--- src/rtl/dma_pkg.sv ---
// Shared types and helpers for the DMA burst controller: FSM states, default
// word geometry and the tail-length helper used when a word is retired.
package dma_pkg;

  typedef enum logic [2:0] {
    S_IDLE,
    S_FILL,
    S_WR_REQ,
    S_RD_REQ,
    S_DRAIN,
    S_DONE
  } state_e;

  localparam int DDR_W_DEF  = 512;
  localparam int BPW_DEF    = DDR_W_DEF / 8;
  localparam int LANE_W_DEF = $clog2(BPW_DEF);

  // Bytes actually carried by the word being retired: never more than remain.
  function automatic int unsigned bytes_in_word(input int unsigned rem,
                                                input int unsigned lane);
    return (rem < lane) ? rem : lane;
  endfunction

endpackage

--- src/rtl/dma_byte_unpack.sv ---
// Holds one DDR read word and presents the byte selected by the drain lane.
module dma_byte_unpack #(
  parameter int DDR_W = 512
) (
  input  logic                          i_clk,
  input  logic                          reset,
  input  logic                          cap_i,
  input  logic [DDR_W-1:0]              word_i,
  input  logic [$clog2(DDR_W/8)-1:0]    lane_i,
  output logic [7:0]                    byte_o
);

  logic [DDR_W-1:0] word_q;

  always_ff @(posedge i_clk) begin
    if (reset) begin
      word_q <= '0;
    end else if (cap_i) begin
      word_q <= word_i;
    end
  end

  assign byte_o = word_q[{lane_i, 3'b000} +: 8];

endmodule

--- src/rtl/dma_burst_ctrl.sv ---
// Byte-stream <-> DDR word DMA engine: packs write bytes into words, unpacks
// read words into bytes, with auto-incrementing word addresses and abort.
module dma_burst_ctrl
  import dma_pkg::*;
#(
  parameter int DDR_W  = DDR_W_DEF,
  parameter int ADDR_W = 27,
  parameter int LEN_W  = 20
) (
  input  logic              i_clk,
  input  logic              reset,
  input  logic              i_cmd_valid,
  output logic              o_cmd_ready,
  input  logic              i_cmd_write,
  input  logic [ADDR_W-1:0] i_cmd_addr,
  input  logic [LEN_W-1:0]  i_cmd_len,
  input  logic              i_abort,
  input  logic [7:0]        i_data,
  input  logic              i_data_valid,
  output logic              o_data_ready,
  output logic [7:0]        o_rd_data,
  output logic              o_rd_valid,
  input  logic              i_rd_ready,
  output logic [ADDR_W-1:0] o_ddr_addr,
  output logic [DDR_W-1:0]  o_ddr_data,
  output logic              o_ddr_wr,
  input  logic              i_ddr_wr_done,
  output logic              o_ddr_rd,
  input  logic              i_ddr_rd_done,
  input  logic [DDR_W-1:0]  i_ddr_rd_data,
  output logic              o_busy,
  output logic              o_done,
  output logic              o_aborted
);

  localparam int BPW    = DDR_W / 8;
  localparam int LANE_W = $clog2(BPW);

  state_e              state_q, state_d;
  logic [ADDR_W-1:0]   addr_q, addr_d;
  logic [LEN_W-1:0]    rem_q, rem_d;
  logic [LANE_W:0]     lane_q, lane_d;   // one extra bit so a full word counts to BPW
  logic [DDR_W-1:0]    word_q, word_d;
  logic                aborted_q, aborted_d;
  logic                cap;
  logic                lane_last;
  logic                fill_end;
  logic                run;
  logic [7:0]          rd_byte;

  assign lane_last = (lane_q == (LANE_W+1)'(BPW-1));
  assign fill_end  = (rem_q == LEN_W'(lane_q) + LEN_W'(1));

  always_ff @(posedge i_clk) begin
    if (reset) begin
      state_q   <= S_IDLE;
      addr_q    <= '0;
      rem_q     <= '0;
      lane_q    <= '0;
      word_q    <= '0;
      aborted_q <= 1'b0;
    end else begin
      state_q   <= state_d;
      addr_q    <= addr_d;
      rem_q     <= rem_d;
      lane_q    <= lane_d;
      word_q    <= word_d;
      aborted_q <= aborted_d;
    end
  end

  always_comb begin
    state_d   = state_q;
    addr_d    = addr_q;
    rem_d     = rem_q;
    lane_d    = lane_q;
    word_d    = word_q;
    aborted_d = 1'b0;
    cap       = 1'b0;
    case (state_q)
      S_IDLE: begin
        if (i_cmd_valid) begin
          addr_d = i_cmd_addr & ~ADDR_W'(BPW-1);
          rem_d  = i_cmd_len;
          lane_d = '0;
          word_d = '0;
          if (i_cmd_len == '0)   state_d = S_DONE;
          else if (i_cmd_write)  state_d = S_FILL;
          else                   state_d = S_RD_REQ;
        end
      end
      S_FILL: begin
        if (i_data_valid) begin
          word_d[{lane_q[LANE_W-1:0], 3'b000} +: 8] = i_data;
          lane_d = lane_q + 1'b1;
          if (lane_last || fill_end) state_d = S_WR_REQ;
        end
      end
      S_WR_REQ: begin
        if (i_ddr_wr_done) begin
          addr_d  = addr_q + ADDR_W'(BPW);
          rem_d   = rem_q - LEN_W'(bytes_in_word(32'(rem_q), 32'(lane_q)));
          lane_d  = '0;
          word_d  = '0;
          state_d = (rem_d == '0) ? S_DONE : S_FILL;
        end
      end
      S_RD_REQ: begin
        if (i_ddr_rd_done) begin
          cap     = 1'b1;
          lane_d  = '0;
          state_d = S_DRAIN;
        end
      end
      S_DRAIN: begin
        if (i_rd_ready) begin
          lane_d = lane_q + 1'b1;
          rem_d  = (rem_q == '0) ? '0 : rem_q - LEN_W'(1);
          if (lane_last || rem_q <= LEN_W'(1)) begin
            addr_d  = addr_q + ADDR_W'(BPW);
            state_d = (rem_d == '0) ? S_DONE : S_RD_REQ;
          end
        end
      end
      S_DONE:  state_d = S_IDLE;
      default: state_d = S_IDLE;
    endcase
    // Abort freezes the datapath so a coincident DDR done leaves no trace.
    if (i_abort && state_q != S_IDLE) begin
      state_d   = S_IDLE;
      addr_d    = addr_q;
      rem_d     = rem_q;
      lane_d    = lane_q;
      word_d    = word_q;
      cap       = 1'b0;
      aborted_d = 1'b1;
    end
  end

  dma_byte_unpack #(.DDR_W(DDR_W)) u_unpack (
    .i_clk  (i_clk),
    .reset  (reset),
    .cap_i  (cap),
    .word_i (i_ddr_rd_data),
    .lane_i (lane_q[LANE_W-1:0]),
    .byte_o (rd_byte)
  );

  // Everything is forced low while reset is held, even before the first edge.
  assign run          = !reset;
  assign o_cmd_ready  = run && (state_q == S_IDLE);
  assign o_busy       = run && (state_q != S_IDLE);
  assign o_data_ready = run && (state_q == S_FILL);
  assign o_ddr_wr     = run && (state_q == S_WR_REQ);
  assign o_ddr_rd     = run && (state_q == S_RD_REQ);
  assign o_rd_valid   = run && (state_q == S_DRAIN);
  assign o_done       = run && (state_q == S_DONE);
  assign o_aborted    = run && aborted_q;
  assign o_ddr_addr   = run ? addr_q : '0;
  assign o_ddr_data   = run ? word_q : '0;
  assign o_rd_data    = run ? rd_byte : 8'h00;

endmodule

--- config.mk ---
export PLATFORM = asap7
export DESIGN_NAME = dma_burst_ctrl
export DESIGN_NICKNAME = d
export VERILOG_FILES = /design/src/rtl/dma_pkg.sv /design/src/rtl/dma_byte_unpack.sv /design/src/rtl/dma_burst_ctrl.sv
export SDC_FILE = /design/constraint.sdc
export NUM_CORES = 2
export LEC_CHECK = 0
export ABC_AREA = 1
export BUFFER_PORTS_ARGS = -buffer_cell BUFx2_ASAP7_75t_R
export CORE_MARGIN = 1
export CORE_UTILIZATION = 51
export CORNER = TC
export CTS_CLUSTER_DIAMETER = 50
export DETAILED_ROUTE_END_ITERATION = 6
export GPL_ROUTABILITY_DRIVEN = 0
export GPL_TIMING_DRIVEN = 0
export MAX_ROUTING_LAYER = M5
export PLACE_DENSITY_LB_ADDON = 0.25
export SYNTH_ARGS = -nofsm -noshare
export SYNTH_HDL_FRONTEND = slang
export SYNTH_SLANG_ARGS = --single-unit
--- constraint.sdc ---
# times in ps, capacitances in fF
create_clock -name i_clk -period 380 [get_ports i_clk]
set_input_delay 76 -clock i_clk [delete_from_list [all_inputs] [get_ports i_clk]]
set_output_delay 76 -clock i_clk [all_outputs]
set_load 5 [all_outputs]
# Word level (Yosys, flattened, before mapping)
# Index checks and enable logic that the tools add are counted.
dict set report word_totals {
  regBits 1082
  input_bits 576
  out_inout_bits 555
  wordCells 101
}
dict set report op_classes {
  n_addsub 6
  n_lt_le_gt_ge 2
  eq_ne 14
  shifts 3
  mux 41
  bitwise 1
  n_reduce_logical 27
}
# operator n
set ops {}
lappend ops {{$mux 512} 4}
lappend ops {{$pmux 512 s3} 1}
lappend ops {{$bwmux 512} 1}
lappend ops {{$shift 8x11->512 const A} 1}
lappend ops {{$shiftx 512x10->8} 1}
lappend ops {{$shiftx 8x11->512} 1}
lappend ops {{$mux 27} 5}
lappend ops {{$mux 20} 5}
lappend ops {{$pmux 27 s3} 1}
lappend ops {{$logic_not 20->1} 4}
lappend ops {{$pmux 20 s3} 1}
lappend ops {{$mux 7} 5}
lappend ops {{$pmux 7 s5} 1}
lappend ops {{$mux 3} 10}
lappend ops {{$add 27x7->27 const B} 1}
lappend ops {{$eq 20x8->1} 1}
lappend ops {{$le 20x1->1 const B} 1}
lappend ops {{$lt 20x7->1} 1}
lappend ops {{$sub 20x1->20 const B} 1}
lappend ops {{$sub 20x20->20} 1}
lappend ops {{$pmux 3 s5} 1}
lappend ops {{$ne 2x2->1 const B} 7}
lappend ops {{$reduce_and 7->1} 2}
lappend ops {{$neg 9->11} 1}
lappend ops {{19 further kinds} 36}

# Longest topological paths before layout
dict set report logic_depth {
  depth_word 7
  ltp_mapped 16
  mapped_depth_nobuf 15
}

# By module
# A second synthesis with hierarchy kept.
dict set report hier_totals {
  hier_cells 5633
  area_unflattened_um2 764.823
}
# module n_inst cells_each area_each_um2 seq_area_each_um2
set modules_own_cells {}
lappend modules_own_cells {dma_byte_unpack 1 2837 384.212 149.299}
lappend modules_own_cells {dma_burst_ctrl 1 2796 380.611 164.462}

# Least setup slack after synthesis
# Ideal clock, no wire load.
dict set report synth_timing {
  path_type {reg2out}
  from {register lane_q[1]}
  to {output o_rd_data[0]}
  t_arrival_ps 317.2
  slack_ps -13.2
  path_stages_with_launch 11
  n_path_buf 4
  cell_sequence {DFFHQNx1 BUFx6f AND2x2 BUFx2 BUFx2 BUFx2 AO22x1 OAI21x1 AND5x1 NOR2x1 AO21x1}
}
dict set report synth_between {
  elab_chain_len 2
}
# element line_no
set synth_lines {}
lappend synth_lines {{start: declaration} dma_burst_ctrl.sv:42} ;# logic [LANE_W:0] lane_q, lane_d;
lappend synth_lines {{start signal: assignment} dma_burst_ctrl.sv:66} ;# lane_q <= lane_d;
lappend synth_lines {{$shiftx 512x10->8} dma_byte_unpack.sv:23} ;# assign byte_o = word_q[{lane_i, 3'b000} +: 8];
lappend synth_lines {{$mux 8} dma_burst_ctrl.sv:161} ;# assign o_rd_data = run ? rd_byte : 8'h00;
lappend synth_lines {{end: declaration} dma_burst_ctrl.sv:21} ;# output logic [7:0] o_rd_data,
# Every way passes these cells.

# Final worst setup path
dict set report layout_timing {
  from {register lane_q[1]}
  to {output o_rd_data[5]}
}
# The elaborated chain is that of the path after synthesis.

==> results.toml <==
[synth]
post_synth_instance_area_um2 = 753
number_of_storage_elements_in_the_synthesis_netlist = 1076
postSynthAreaPerCell_um2 = 0.125
yosysUniqueCellTypes = 46
synth_sequential_area_ratio = 0.417
synthCells = 6038
yosysWarnings = 1

[outcome]
result_of_the_run = "finished with violations"
violated_checks = "setup timing"

[final_layout]
layout.cell_area.non_filler_um2 = 915
syn_to_final_growth_pct = 21.6
instances_no_fill = 7889
final_net_count = 8066
postLayoutCoreUtil = 0.627
diodes = 0
drive_above_1_share = 0.389

[critical_path]
worst_ep_arrival_time_ps = 494
timing.reg2reg.setup_slack_ps = -27
timing.critical_path.from = "lane_q[1]"
critical_path_required_ps = 304
crit_path_frequent_cell = "BUFx6f"
timing.critical_path.fanout_max = 10
timing.critical_path.slowest_cell_delay_ps = 56
timing.critical_path.from_type = "register"
cp_slowest_cell = "DFFHQNx1"
setup.worst_path.end = "o_rd_data[5]"
worstPathCellList = "BUFx6f > NOR2x2 > BUFx6f > BUFx4f > AO22x2 > AO221x1 > AOI221x1 > AOI221x1 > AO21x1 > BUFx6f"
path_class = "register to output pin"
rr_worst_depth = 18
crit-reg2reg-capture = "state_q[2]"
critical_path.reg2reg.startpoint = "lane_q[0]"
cp-end-kind = "output pin"

[clock_network]
clock-root-buffer = "BUFx8"
clk_latency_ps = 115
tritoncts.num_buffers = 56
clock_tree.htree_level_count = 2
maximum_clock_path_buffer_count = 3
clkSlewWorstSetupHoldPaths_ps = 21
tritoncts = "done"
clkSinkCount = 1076

[timing]
holdWs_ps = 6.12
setup_viol = 453
final.setup.tns_ps = -5330
fmax_mhz = 1750
final_critical_path_share_of_the_clock_period = 1.50
report.final.slew_viol_count = 0
final.setup.worst_slack_ps = -190
finalCriticalPeriod_ps = 570
relSlewSlack = 0.672
tightest_slew_ps = 105
worst_clock_skew_ps = 13.4
number_of_failing_hold_endpoints_at_the_final_stage = 0
grt_setup_unrepaired = "true"

[detailed_routing]
postRouteAntennaNets = 0
detail_route.vias_per_cell = 8.65
drt-wirelength-per-cell_um = 3.87
routed_wirelength_um = 30500
drt_drc_violations_left = 0
routed-via-count = 68300
drt_pass1_iterations = 6
drt_first_iter_violations = 2069

[run]
timing.max_cap.violations = 0

[pwr]
power_density_nw_per_um2 = 11800
worst_ir_drop_vdd_mv = 6.42
total_power_mw = 10.8
leakagePower_nw = 902

[placed_design]
port_buffers = 1115
detailed_place_hpwl_um = 23700
placement.setup.worst_slack_ps = -121
dpl_cell_area_um2 = 845
numPlacedInstances = 7511

[die]
floorplan.die_area_um2 = 1630
placement_rows = 141
design.portCount = 1131
die-width_um = 40.4
dieHeight_um = 40.4
start_util = 0.516
core_area_um2 = 1460

[grt]
grt_usage = 0.273
grt_pass1_vias = 56400
wire_length_of_the_first_global_routing_pass_um = 39900
overflow_after_grt = 0
grt_start_max_net_pins = 27

[hold_path]
worst_hold_path_type = "primary input to register"
## cell families (layout without fill, tap and decap cells)
kind of cell              count (synthesis)  count (layout)  share of synthesized area
AOI/OAI and AO/OA                      1667            1668                      0.264
and+or+nand+nor                        1665            1680                      0.198
buffers and inverters                  1593            3070                      0.113
DFF                                    1076            1076                      0.417
xor gates and xnor gates                 36              36                    0.00777
other                                     1               6                  0.0000581
## what timing repair did
action,CTS,global route
cloned,8,29
setup buffers,52,58
hold buffers,133,0
hold endpoints to repair,131,0
setup endpoints to repair,957,968
pin swaps,50,156
resized for setup,355,261
## routing by layer
metal | routed length [µm] | global-route usage
M6 | 0 | -
M5 | 1820 | 0.0630
M7 | 0 | -
M2 | 8770 | 0.438
M4 | 5180 | 0.0736
M3 | 14700 | 0.447
## how the worst min path moves through the flow
stage	start	end	slack, ps	depth (start not counted)
after floorplan	word_q[0]	word_q[0]	53	1
after global placement	word_q[0]	word_q[0]	60	1
after detailed placement	word_q[0]	word_q[0]	61	1
after CTS	i_ddr_rd_data[482]	u_unpack.word_q[482]	0.03	4
after global routing	i_ddr_rd_data[16]	u_unpack.word_q[16]	0.3	4
final	i_ddr_rd_data[334]	u_unpack.word_q[334]	6	4
## placed cells by master (no fill, tap or decap), types with 10 or more instances in the layout
| cell | synthesis | final |
|---|---|---|
| BUFx10 | 0 | 10 |
| OA211x2 | 525 | 525 |
| AND3x4 | 1 | 29 |
| AND2x4 | 5 | 14 |
| DFFHQNx1 | 1076 | 1071 |
| INVx3 | 7 | 18 |
| AO22x2 | 0 | 40 |
| BUFx2 | 422 | 1527 |
| AO221x1 | 79 | 79 |
| AO22x1 | 334 | 294 |
| BUFx3 | 19 | 145 |
| OR3x1 | 36 | 36 |
| AO21x2 | 2 | 16 |
| OAI21x1 | 64 | 64 |
| AOI221x1 | 13 | 13 |
| AO21x1 | 101 | 88 |
| BUFx4f | 3 | 44 |
| BUFx12f | 1 | 36 |
| OA21x2 | 105 | 105 |
| NAND2x2 | 10 | 16 |
| AND4x1 | 23 | 14 |
| AO32x1 | 365 | 365 |
| XOR2x2 | 25 | 25 |
| AND2x2 | 91 | 82 |
| AOI21x1 | 64 | 64 |
| INVx1 | 1119 | 1107 |
| NAND2x1 | 597 | 592 |
| NOR2x2 | 13 | 59 |
| AND3x1 | 181 | 140 |
| NOR2x1 | 665 | 627 |
| OR4x1 | 13 | 13 |
| BUFx16f | 0 | 51 |
| INVx2 | 7 | 14 |
| BUFx6f | 10 | 85 |
| AND3x2 | 0 | 19 |
## power by group
part | leakage (nW) | internal, mW | total [mW] | switching (mW)
combinational | 628 | 1.79 | 4.55 | 2.77
clock | 38.2 | 1.29 | 2.55 | 1.26
sequential | 236 | 3.60 | 3.70 | 0.0983
total | 902 | 6.68 | 10.8 | 4.12
## synthesized netlist by cell type, drive strengths merged
master     n  area (µm²)
XNOR2      9        1.49
AO22     334        43.8
AOI211     4       0.700
OA22       9        1.31
AND2      96        8.69
NOR2     678        60.1
AO32     365        42.6
NOR3       2       0.321
INV     1135        50.1
OR5        6       0.700
AOI22      1       0.146
OAI21     64        7.46
NAND2    607        53.7
OA21     105        10.7
AO221     79        11.5
OA211    525        61.2
OR4       13        1.33
AO21     103        9.04
NAND3      9        1.44
OR2        2       0.175
OAI22      1       0.146
AND5      11        1.28
XOR2      27        4.36
TIELO      1      0.0437
DFFHQN  1076         314
OR3       36        3.15
AND4      23        2.35
BUF      458        34.8
AOI21     64        7.46
AOI221    13        2.65
AND3     182        16.0
## registers in the layout (all words and copies together), names as in the netlist
signal and flops:
word_q 512, addr_q 21, state_q 3, u_unpack.word_q 512, rem_q 20, aborted_q 1
lane_q 7
## layout make-up
cell class              count  area, µm²
multi-input cells        3384        364
inverters                1135       50.5
fillers                  7500        544
well taps                 353       10.3
repair buffers           1376        108
clock inverters            23       3.34
flip-flops and latches   1076        314
clock buffers              81       22.5
tie cells                   6      0.262
plain buffers             455       42.7
## critical path: cells and delay by family, from the launching register on
kind | cells | cell delay (ps)
flops | 1 | 56
compound gates | 5 | 156
buf+inv | 4 | 115
simple gates | 1 | 26
No activity file was read; power rests on OpenSTA's default activity.
